--- src/rtl/program_loader_if.sv ---
// Host write port of the program loader: one image word per valid/ready handshake.
interface program_loader_if #(
  parameter int N = 4
);
  logic         wr_valid;
  logic         wr_ready;
  logic [7:0]   wr_prog;
  logic [N-1:0] wr_data;
  logic         wr_last;

  modport master (output wr_valid, wr_prog, wr_data, wr_last, input wr_ready);
  modport slave  (input wr_valid, wr_prog, wr_data, wr_last, output wr_ready);
endinterface

--- src/rtl/program_loader.sv ---
// Buffers a 16-entry program/data image from a host, then replays it to the CPU
// as 16 three-cycle load strobes before enabling the CPU run clock.
module program_loader #(
  parameter int N     = 4,
  parameter int DEPTH = 16
) (
  input  logic                   clk,
  input  logic                   reset,
  program_loader_if.slave        wr,
  input  logic                   start,
  output logic                   ld_clk,
  output logic [7:0]             ld_prog,
  output logic [N-1:0]           ld_data,
  output logic [4:0]             fill_count,
  output logic                   busy,
  output logic                   cpu_go
);

  typedef enum logic [2:0] {FILL, LOADED, SETUP, PULSE, HOLD, DONE} state_t;

  localparam logic [4:0] LAST_IDX = 5'(DEPTH - 1);
  localparam logic [7:0] HLT      = 8'hF0;

  state_t       state;
  logic [4:0]   idx;
  logic [4:0]   next_idx;
  logic         accept;
  logic [7:0]   entry_prog;
  logic [N-1:0] entry_data;

  logic [7:0]   prog_mem [DEPTH];
  logic [N-1:0] data_mem [DEPTH];

  assign accept = wr.wr_valid & wr.wr_ready;

  // Index of the entry presented on the next entry into SETUP.
  assign next_idx = (state == HOLD) ? idx + 5'd1 : 5'd0;

  // NOTE: default every always_comb output first so no path leaves it unassigned (latch).
  always_comb begin
    entry_prog = HLT;
    entry_data = '0;
    if (next_idx < fill_count) begin
      entry_prog = prog_mem[next_idx[3:0]];
      entry_data = data_mem[next_idx[3:0]];
    end
  end

  // NOTE: image storage has no reset; unwritten entries are masked by the padding mux.
  always_ff @(posedge clk) begin
    if (state == FILL && accept) begin
      prog_mem[fill_count[3:0]] <= wr.wr_prog;
      data_mem[fill_count[3:0]] <= wr.wr_data;
    end
  end

  // NOTE: sequential state uses non-blocking assignments so all registers update together.
  always_ff @(posedge clk) begin
    if (reset) begin
      state       <= FILL;
      idx         <= '0;
      wr.wr_ready <= 1'b0;
      ld_clk      <= 1'b0;
      ld_prog     <= '0;
      ld_data     <= '0;
      fill_count  <= '0;
      busy        <= 1'b0;
      cpu_go      <= 1'b0;
    end else begin
      case (state)
        FILL: begin
          wr.wr_ready <= 1'b1;
          if (accept) begin
            fill_count <= fill_count + 5'd1;
            // Either marker closes the image; on the 16th word with wr_last both agree.
            if (wr.wr_last || fill_count == LAST_IDX) begin
              state       <= LOADED;
              wr.wr_ready <= 1'b0;
            end
          end
        end
        LOADED: begin
          if (start) begin
            state   <= SETUP;
            idx     <= next_idx;
            ld_prog <= entry_prog;
            ld_data <= entry_data;
            busy    <= 1'b1;
          end
        end
        SETUP: begin
          state  <= PULSE;
          ld_clk <= 1'b1;
        end
        PULSE: begin
          state  <= HOLD;
          ld_clk <= 1'b0;
        end
        HOLD: begin
          if (idx == LAST_IDX) begin
            state  <= DONE;
            busy   <= 1'b0;
            cpu_go <= 1'b1;
          end else begin
            state   <= SETUP;
            idx     <= next_idx;
            ld_prog <= entry_prog;
            ld_data <= entry_data;
          end
        end
        DONE: begin
          state <= DONE;
        end
        default: begin
          state <= FILL;
        end
      endcase
    end
  end

endmodule
--- src/flat_wrapper.sv ---
// flat-port wrapper written by rule: the top's interface ports become plain ports
module program_loader_flat 
#(
  parameter int N     = 4,
  parameter int DEPTH = 16
)
  (clk, reset, start, ld_clk, ld_prog, ld_data, fill_count, busy, cpu_go, wr_wr_valid, wr_wr_prog, wr_wr_data, wr_wr_last, wr_wr_ready);
  program_loader_if #(.N(N)) wr_i ();
  input  logic clk;
  input  logic reset;
  input  logic start;
  output logic ld_clk;
  output logic [7:0] ld_prog;
  output logic [N-1:0] ld_data;
  output logic [4:0] fill_count;
  output logic busy;
  output logic cpu_go;
  input wire logic [$bits(wr_i.wr_valid)-1:0] wr_wr_valid;
  input wire logic [$bits(wr_i.wr_prog)-1:0] wr_wr_prog;
  input wire logic [$bits(wr_i.wr_data)-1:0] wr_wr_data;
  input wire logic [$bits(wr_i.wr_last)-1:0] wr_wr_last;
  output wire logic [$bits(wr_i.wr_ready)-1:0] wr_wr_ready;
  assign wr_i.wr_valid = wr_wr_valid;
  assign wr_i.wr_prog = wr_wr_prog;
  assign wr_i.wr_data = wr_wr_data;
  assign wr_i.wr_last = wr_wr_last;
  assign wr_wr_ready = wr_i.wr_ready;
  program_loader #(.N(N), .DEPTH(DEPTH)) u_core (.clk(clk), .reset(reset), .wr(wr_i), .start(start), .ld_clk(ld_clk), .ld_prog(ld_prog), .ld_data(ld_data), .fill_count(fill_count), .busy(busy), .cpu_go(cpu_go));
endmodule
--- config.mk ---
export PLATFORM = ihp-sg13g2
export DESIGN_NAME = program_loader_flat
export DESIGN_NICKNAME = d
export VERILOG_FILES = /design/src/rtl/program_loader_if.sv /design/src/rtl/program_loader.sv /design/src/flat_wrapper.sv
export SDC_FILE = /design/constraint.sdc
export NUM_CORES = 1
export LEC_CHECK = 0
export BUFFER_PORTS_ARGS = -buffer_cell sg13g2_buf_4
export CAP_MARGIN = 20
export CORE_UTILIZATION = 48
export DETAILED_ROUTE_END_ITERATION = 8
export PLACE_DENSITY = 0.76
export SYNTH_ARGS = -nofsm -noshare
export SYNTH_HDL_FRONTEND = slang
export SYNTH_SLANG_ARGS = --single-unit
--- constraint.sdc ---
create_clock -name clk -period 1.95 [get_ports clk]
set_clock_uncertainty 0.05 [all_clocks]
set_input_delay 0.195 -clock clk [delete_from_list [all_inputs] [get_ports clk]]
set_output_delay 0.195 -clock clk [all_outputs]
set_load 0.1 [all_outputs]
Word-level counts from Yosys, hierarchy flattened
Memory sizes are Yosys's and may differ from the RTL's.
Index checks and enable logic that the tools add are counted.

word-level totals
  flip-flop bits (word level) = 29
  RAM bits = 192
  bits of input ports = 17
  output and inout port bits = 21
  logic and storage cells = 62
  memories kept = 2

cells by class
  add/sub/neg operators = 2
  order comparisons = 1
  equal/unequal tests = 12
  muxes and demuxes = 25
  bitwise logic cells = 1
  reductions and logical operators = 10

memory list
  name             depth  width  read ports  clocked after memory_dff  wr ports  RTL line              source
  u_core.prog_mem  16     8      1           0                         1         program_loader.sv:31  logic [7:0] prog_mem [DEPTH];
  u_core.data_mem  16     4      1           0                         1         program_loader.sv:32  logic [N-1:0] data_mem [DEPTH];

operators with widths
  cell                                                    number
  2-to-1 mux 8 bit                                        3
  one-hot mux 3 bit (6 select lines)                      1
  one-hot mux 8 bit (2 select lines)                      1
  2-to-1 mux 5 bit                                        3
  2-to-1 mux 3 bit                                        4
  2-to-1 mux 4 bit                                        3
  adder 5 x 1 -> 5 bit (second input constant)            2
  equality test 5 x 4 -> 1 bit (second input constant)    2
  one-hot mux 5 bit (2 select lines)                      1
  AND reduction 3 bit                                     3
  inequality test 2 bit (second input constant)           4
  one-hot mux 4 bit (2 select lines)                      1
  equality test 3 x 2 -> 1 bit (second input constant)    2
  equality test 3 bit (second input constant)             2
  2-to-1 mux 1 bit                                        6
  < comparator 5 bit                                      1
  one-hot mux 1 bit (2 select lines)                      2
  AND reduction 2 bit                                     2
  nonzero test 2 bit                                      2
  equality test 3 x 1 -> 1 bit (second input constant)    1
  zero test 3 bit                                         1
  inequality test 2 x 1 -> 1 bit (second input constant)  1
  bitwise AND 1 bit                                       1
  logical AND 1 bit                                       1
  logical OR 1 bit                                        1

Logic depth before layout (Yosys ltp)
Gate-level depths: netlist of run 1.

  depth in word-level cells = 6
  mapped depth = 12
  depth with buffers taken out = 7

Worst setup path after synthesis of run 1
OpenSTA, ideal clock, no wires.

  path type = reg-to-reg
  start point = reg u_core.fill_count[0]
  end point = mem u_core.prog_mem[15][0]
  setup time = 0.118 ns
  arrival = 1.449 ns
  required time = 1.782 ns
  path slack = 0.333 ns
  cell stages (with the launch flop) = 9
  buffers on the path = 4
  clock period less this slack = 1.617 ns
  cells stage by stage = dfrbpq_1 -> buf_1 -> and4_1 -> and2_1 -> buf_4 -> nand3_1 -> buf_2 -> buf_8 -> mux2_1

RTL lines
  item                    RTL line              source
  from (decl)             program_loader.sv:14  output logic [4:0] fill_count,
  from (signal assigned)  program_loader.sv:74  fill_count <= fill_count + 5'd1;
  to (decl)               program_loader.sv:31

No word-level cell before the write port.

Worst setup path after layout of run 1
  start point = reg u_core.state[0]
  end point = reg u_core.fill_count[4]

between the ends
  word-level cells in the longest chain between the ends = 2

RTL lines
  item                           RTL line              source
  from (decl)                    program_loader.sv:24  state_t state;
  from (signal assigned)         program_loader.sv:60  state <= FILL;
  from (signal assigned)         program_loader.sv:77  state <= LOADED;
  from (signal assigned)         program_loader.sv:84  state <= SETUP;
  zero test 3 bit                program_loader.sv:70  case (state)
  AND reduction 2 bit (no line)  --

Every way passes these cells.
A chain may end at the register's enable or synchronous reset.

==> results of run 1 <==
==> metal layers <==
metal,up-vias,share of wire [%],track usage [%],wire [um]
Metal2,3586,49,21.7,19300
Metal1,3928,-,-,-
Metal5,-,0.055,0,22
Metal4,5,4.9,0.375,1930
Metal3,235,46,15.4,18400
==> repair_timing <==
action                                 in CTS  in global routing
endpoints found under the hold margin       1                  0
setup buffers                               0                  2
gates resized for setup                     0                  1
setup endpoints to repair                   0                  5
hold buffers                                1                  0
==> synth_stat cells (3+ instances only) <==
cell type	count
a21o_1	11
a21oi_1	38
a221oi_1	21
a22oi_1	22
and2_1	6
buf_1	51
buf_2	23
buf_4	15
buf_8	7
dfrbpq_1	221
inv_1	21
mux2_1	224
mux4_1	9
nand2_1	36
nand2_2	7
nand2b_1	15
nand3_1	13
nand3b_1	6
nand4_1	3
nor2_1	38
nor2_2	11
nor2b_1	14
nor3_1	41
nor4_1	6
o21ai_1	50
or2_1	9
xnor2_1	6
==> through the flow <==
step	setup WS (ps)	cell area, um^2	hold slack (ps)	std cells	total power [mW]
6_report	104	23500	36.3	1258	11.0
3_5_place_dp	141	22000	240	1221	7.50
5_1_grt	2.56	23500	12.2	1258	11.3
3_3_place_gp	189	22000	235	1221	7.47
2_1_floorplan	333	21500	229	1159	7.28
4_1_cts	99.9	23500	12.3	1256	11.1
==> critical path: stages (launching register included) <==
cell,delay [ps]
dfrbpq_1,240
or2_1,210
nor2_2,110
and4_1,210
and2_1,220
nand3_1,170
buf_1,290
xnor2_1,160
nor2_1,60
==> how the worst max path moves through the flow <==
stage	from	slack (ps)	end	cells past startpoint
after floorplan	u_core.fill_count[0]$_SDFFE_PP0P_	330	u_core.prog_mem[15][0]$_DFFE_PP_	8
after global placement	u_core.state[0]$_SDFFE_PP0P_	190	u_core.data_mem[14][1]$_DFFE_PP_	8
after detailed placement	u_core.state[0]$_SDFFE_PP0P_	140	u_core.prog_mem[15][7]$_DFFE_PP_	7
after CTS	u_core.state[0]$_SDFFE_PP0P_	100	u_core.prog_mem[14][3]$_DFFE_PP_	8
after global routing	u_core.state[0]$_SDFFE_PP0P_	3	u_core.prog_mem[15][7]$_DFFE_PP_	7
final	u_core.state[0]$_SDFFE_PP0P_	100	u_core.fill_count[4]$_SDFFE_PP0P_	8
==> logic make-up after synthesis <==
kind of cell              synth area share (%)
DFF                                       54.3
xor gates and xnor gates                 0.582
buffers and inverters                     5.85
AOI/OAI and AO/OA                         7.57
and+or+nand+nor                           9.58
muxes                                     22.1
other                                   0.0364
==> final cells by class <==
type / count / area [um^2] / area share, %
clock buffer: 34 / 1410 / 6.00
sequential: 221 / 10800 / 46.0
timing repair buffer: 163 / 1620 / 6.90
inverter: 21 / 114 / 0.486
multi-input combinational: 598 / 7950 / 33.8
tie: 221 / 1600 / 6.82
==> sequential cells by signal (all words and copies together) (netlist names) <==
signal and flops:
u_core.ld_data 4, u_core.idx 5, u_core.ld_clk 1, u_core.prog_mem 128, u_core.cpu_go 1, u_core.ld_prog 8
u_core.state 3, u_core.fill_count 5, u_core.data_mem 64, u_core.wr.wr_ready 1, u_core.busy 1
==> cells in the final DEF (no fill, tap or decap), types with 13 or more instances in the layout <==
| master | netlist | final |
|---|---|---|
| nor2_1 | 38 | 38 |
| nor2b_1 | 14 | 14 |
| buf_8 | 7 | 13 |
| nand3_1 | 13 | 13 |
| a22oi_1 | 22 | 22 |
| nand2_1 | 36 | 36 |
| nand2b_1 | 15 | 15 |
| nor3_1 | 41 | 41 |
| mux2_1 | 224 | 224 |
| a221oi_1 | 21 | 21 |
| a21oi_1 | 38 | 38 |
| buf_1 | 51 | 98 |
| inv_1 | 21 | 21 |
| tiehi | 1 | 221 |
| buf_4 | 15 | 39 |
| buf_2 | 23 | 18 |
| dfrbpq_1 | 221 | 221 |
| buf_16 | 2 | 28 |
| o21ai_1 | 50 | 50 |
==> power by group through the flow <==
stage	sequential (mW)	combinational, mW	clock (mW)
after global placement	6.72	0.754	0
after detailed placement	6.73	0.770	0
final	6.67	0.781	3.57
after global routing	6.70	0.863	3.74
after CTS	6.68	0.778	3.60
after floorplan	6.75	0.534	0
==> results by group, run 1 <==
Drt
  – 1st-iter DRT viols: about 480
  – TritonRoute pass-1 iters: 5
  – DR vias/cell: 6.16
  – Total wire length: 39.7 mm
  – DRC violations left: 0
  – Wire length per cell: around 32 um
  – Via Count: ~7,800
  – Antenna-violating nets left: 0

Layout
  – Total Nets Final: 1,276
  – Layout area overhead: 17.9%
  – Final Util: slightly below 60%
  – Filler cells: ~2,100
  – Number of diodes: 0
  – Share of post-route cells with drive strength above 1: about a tenth

Global routing
  – GR Overflow Total: 0
  – Initial antenna violation count: 0
  – Number of global-route vias before repair: around 8,000
  – First-pass GRT wire length: between 60 and 70 mm
  – Largest net degree at the start of global routing: 9
  – Total global-route track usage: a little over 9%

Power and ir drop
  – Sw Pwr: approximately 1.8 mW
  – Leak pwr: 1220 nW
  – Part of the power in registers: 60.5%
  – Max VDD drop: 7330 uV
  – Gate power share: ~7.1%
  – Cell-internal power: 9.23 mW
  – Switching share of power: roughly 16%
  – Clock power frac: 32.4%
  – Power Dens Cells: roughly 470 nW/um^2

Clock tree
  – Worst-skew pair later-pin latency: about 310 ps
  – CTS tree: done
  – Num CTS Buffers: 33
  – CTS HTree Levels: 2
  – Reg clk slew, reported paths: ~30 ps
  – CTS Root Cell: buf_8
  – Number of clock sinks: about 220
  – CTS Buffer Depth: 3

Floorplanning
  – FP Rows: 53
  – I/O Pins: 38
  – Initial Utilization: between 40% and 50%
  – Die ar.: ~57,000 um^2
  – Core region area: between 40,000 and 50,000 um^2
  – DIE WIDTH: around 240 um
  – Die H: 239 um
  – Tap Cells: 0

Synthesis
  – Sequential share of the synthesized area: between 50% and 60%
  – Yosys warning count: 1
  – Main flop type after synthesis: dfrbpq_1
  – Largest area contributor in the netlist: dfrbpq_1
  – Yosys top cell area share: a little over half
  – Synthesized area: 19,900 um^2
  – Synth area leaders: dfrbpq_1 54%, mux2_1 20%, o21ai_1 2.3%
  – Average size of a mapped cell: approximately 21 um^2
  – Cells after Synth: approximately 940
  – Cell variety after synth: 37
  – Synth Register Bits: about 220

Timing
  – Final Critical Period: 1850 ps
  – RSZ-0062 raised after global routing: false
  – Fin Setup TNS: 0 ps
  – Hold Vio Cnt, Final: 0
  – Setup Viol. Count Final: 0
  – Fmax: 542 MHz
  – Final Max Slew Viols: 0
  – Worst slew pin tran: ~370 ps
  – Max-fanout violation count: 0
  – Tcrit/Tclk final: 94.6%
  – Slew HR: between 80 and 90%

Worst setup path
  – Reg-to-reg slack, setup: approximately 100 ps
  – CP Max Fanout: 8
  – Worst Setup Start Kind: register
  – Kind of critical path: reg2reg
  – Required time worst endpoint: approximately 2100 ps
  – RR Startpoint: u_core.state[0]$_SDFFE_PP0P_
  – Critical path endpoint category: register
  – Arr. time, crit path: 1980 ps
  – Worst-case reg-to-reg path depth: 8
  – Capturing point of the worst reg2reg path: u_core.fill_count[4]$_SDFFE_PP0P_

Worst hold path
  – Worst hold path type: in2reg
  – Hold Crit Depth: 2
  – Hold Path Sink: u_core.data_mem[0][3]$_DFFE_PP_
  – Min-Delay Startpoint: wr_wr_data[3]

Job
  – Max Cap Viol: 0

Placement
  – RD Place Congestion: approximately 0.49
  – PortBufs: 37
  – HPWL Detailed: around 30 mm

Status
  – Status: complete, no violations
Note: power is estimated with default switching activity, not from simulation.
==> run 2: changes to the inputs <==
--- a/config.mk
+++ b/config.mk
@@ -9,7 +9,9 @@
 export CAP_MARGIN = 20
 export CORE_UTILIZATION = 48
 export DETAILED_ROUTE_END_ITERATION = 8
+export MAX_ROUTING_LAYER = Metal4
 export PLACE_DENSITY = 0.76
+export REMOVE_ABC_BUFFERS = 1
 export SYNTH_ARGS = -nofsm -noshare
 export SYNTH_HDL_FRONTEND = slang
 export SYNTH_SLANG_ARGS = --single-unit
==> results by group, run 2 (synthesized netlist as in run 1, its figures left out) <==
Power and ir drop
  – Part of the power in registers: 60.4%
  – Cell-internal power: roughly 9.2 mW
  – Switching share of power: 16.6%
  – Max VDD drop: about 7600 uV
  – Power Dens Cells: between 400 and 500 nW/um^2
  – Sw Pwr: approximately 1.8 mW
  – Leak pwr: 1220 nW
  – Clock power frac: about a third
  – Gate power share: roughly 7.1%

Clock tree
  – CTS tree: done
  – CTS Root Cell: buf_8
  – CTS HTree Levels: 2
  – CTS Buffer Depth: 3
  – Num CTS Buffers: 33
  – Worst-skew pair later-pin latency: 310 ps
  – Number of clock sinks: 221
  – Reg clk slew, reported paths: around 30 ps

Worst setup path
  – CP Max Fanout: 8
  – Critical path endpoint category: register
  – Arr. time, crit path: 1990 ps
  – Slowest CP cell: dfrbpq_1
  – CP cell instances: buf_1 > nand2_1 > xnor2_1 > buf_1 > buf_2 > mux2_1 > mux2_1 > a221oi_1 > a221oi_1
  – CP Buf/Inv Count: 3
  – Kind of critical path: reg2reg
  – CP max stage delay: around 260 ps
  – Worst Setup Start Kind: register
  – Crit path max-delay family: buffers and inverters
  – Required time worst endpoint: around 2100 ps

Placement
  – RD Place Congestion: 0.637
  – HPWL Detailed: approximately 31 mm
  – Post-placement cell area: roughly 22,000 um^2
  – PortBufs: 37
  – Pre-CTS setup slack: -65.0 ps

Floorplanning
  – Core region area: just over 40,000 um^2
  – DIE WIDTH: 239 um
  – FP Rows: 53
  – I/O Pins: 38
  – Die ar.: approximately 57,000 um^2
  – Tap Cells: 0
  – Die H: between 200 and 250 um
  – Initial Utilization: 48.9%

Timing
  – Setup Viol. Count Final: 0
  – Hold Vio Cnt, Final: 0
  – Final Critical Period: around 1900 ps
  – Worst slew pin tran: between 300 and 400 ps
  – Slew HR: a little over four fifths
  – Worst setup margin: 78.4 ps
  – Final Max Slew Viols: 0
  – Fmax: roughly 530 MHz
  – Max-fanout violation count: 0
  – Hold WS: ~15 ps
  – RSZ-0062 raised after global routing: false
  – Tcrit/Tclk final: a little over nine tenths

Global routing
  – Total global-route track usage: ~13%
  – Number of global-route vias before repair: ~8,000
  – Largest net degree at the start of global routing: 9
  – First-pass GRT wire length: between 60 and 70 mm
  – GR Overflow Total: 0
  – Initial antenna violation count: 0

Worst hold path
  – Worst hold path type: in2reg

Layout
  – Most common cell after layout, fill and taps aside: mux2_1
  – Max reg flops: 128
  – Final Cell Area: roughly 24,000 um^2
  – Final Util: just under 60%
  – Total Nets Final: approximately 1,300
  – Number of diodes: 0
  – FF/Latch Area: between 10,000 and 15,000 um^2
  – Share of post-route cells with drive strength above 1: around a tenth
  – Layout area overhead: 18.0%
  – Most frequent cells in the layout: 224 x mux2_1, 221 x dfrbpq_1, 221 x tiehi
  – Multi-input logic area: roughly 7900 um^2
  – Filler cells: around 2,100

Drt
  – Via Count: 7,875
  – Wire length per cell: approximately 32 um
  – DR vias/cell: just over 6
  – 1st-iter DRT viols: ~470
  – DRC violations left: 0
  – Total wire length: 40.4 mm
  – Antenna-violating nets left: 0
  – TritonRoute pass-1 iters: 4

Job
  – Max Cap Viol: 0

Status
  – Status: complete, no violations
[run 2: final timing paths]
kind                                        from                         endpoint  slack [ps]  cells past startpoint
hold reg to reg   u_core.ld_prog[2]$_SDFFE_PP0P_   u_core.ld_prog[2]$_SDFFE_PP0P_         250                      2
setup / recovery      u_core.idx[0]$_SDFFE_PP0P_   u_core.ld_data[1]$_SDFFE_PP0P_          80                      9
setup reg to reg      u_core.idx[0]$_SDFFE_PP0P_   u_core.ld_data[1]$_SDFFE_PP0P_          80                      9
hold / removal                     wr_wr_prog[7]  u_core.prog_mem[1][7]$_DFFE_PP_          20                      3
[run 2: power groups by stage]
| stage | Clock, mW | Combinational [mW] | Sequential (mW) |
|---|---|---|---|
| after global routing | 3.76 | 0.861 | 6.70 |
| after floorplan | 0 | 0.475 | 6.75 |
| final | 3.59 | 0.789 | 6.68 |
| after detailed placement | 0 | 0.767 | 6.73 |
| after CTS | 3.60 | 0.775 | 6.68 |
| after global placement | 0 | 0.752 | 6.72 |
[run 2: worst reg2reg max path: cells and delay by family (launching register included)]
kind / cells / stage delay, ps
xor+xnor: 1 / 150
simple gates: 1 / 110
flops: 1 / 260
mux: 2 / 390
buf+inv: 3 / 530
compound gates: 2 / 230
[run 2: timing repair]
item                                    in CTS  in global routing
hold buffers                                 1                  0
endpoints found under the setup margin       7                 28
endpoints found under the hold margin        2                  0
setup buffers                                2                  7
gates resized for setup                      0                  2
pin swaps                                    1                  3
[run 2: stage by stage]
step,power [mW],TNS [ps],cells
floorplan,7.23,-12350,1061
global placement,7.48,-90.3,1226
detailed placement,7.50,-342,1226
CTS,11.1,0,1263
global route,11.3,0,1270
finish,11.1,0,1270
[run 2: layout make-up]
class / count / share of cell area (%)
Sequential cell: 221 / 46.0
Multi-Input combinational cell: 598 / 33.8
Timing Repair Buffer: 175 / 6.92
Tie cell: 221 / 6.82
Clock buffer: 34 / 6.00
Inverter: 21 / 0.486
[run 2: routing by layer]
layer   vias up  global-route usage (%)  wire length [um]
Metal1     3958                       -                 -
Metal2     3664                    22.7             20100
Metal3      253                    15.1             18400
Metal4        0                   0.329              1870
Metal5        -                       -                 0
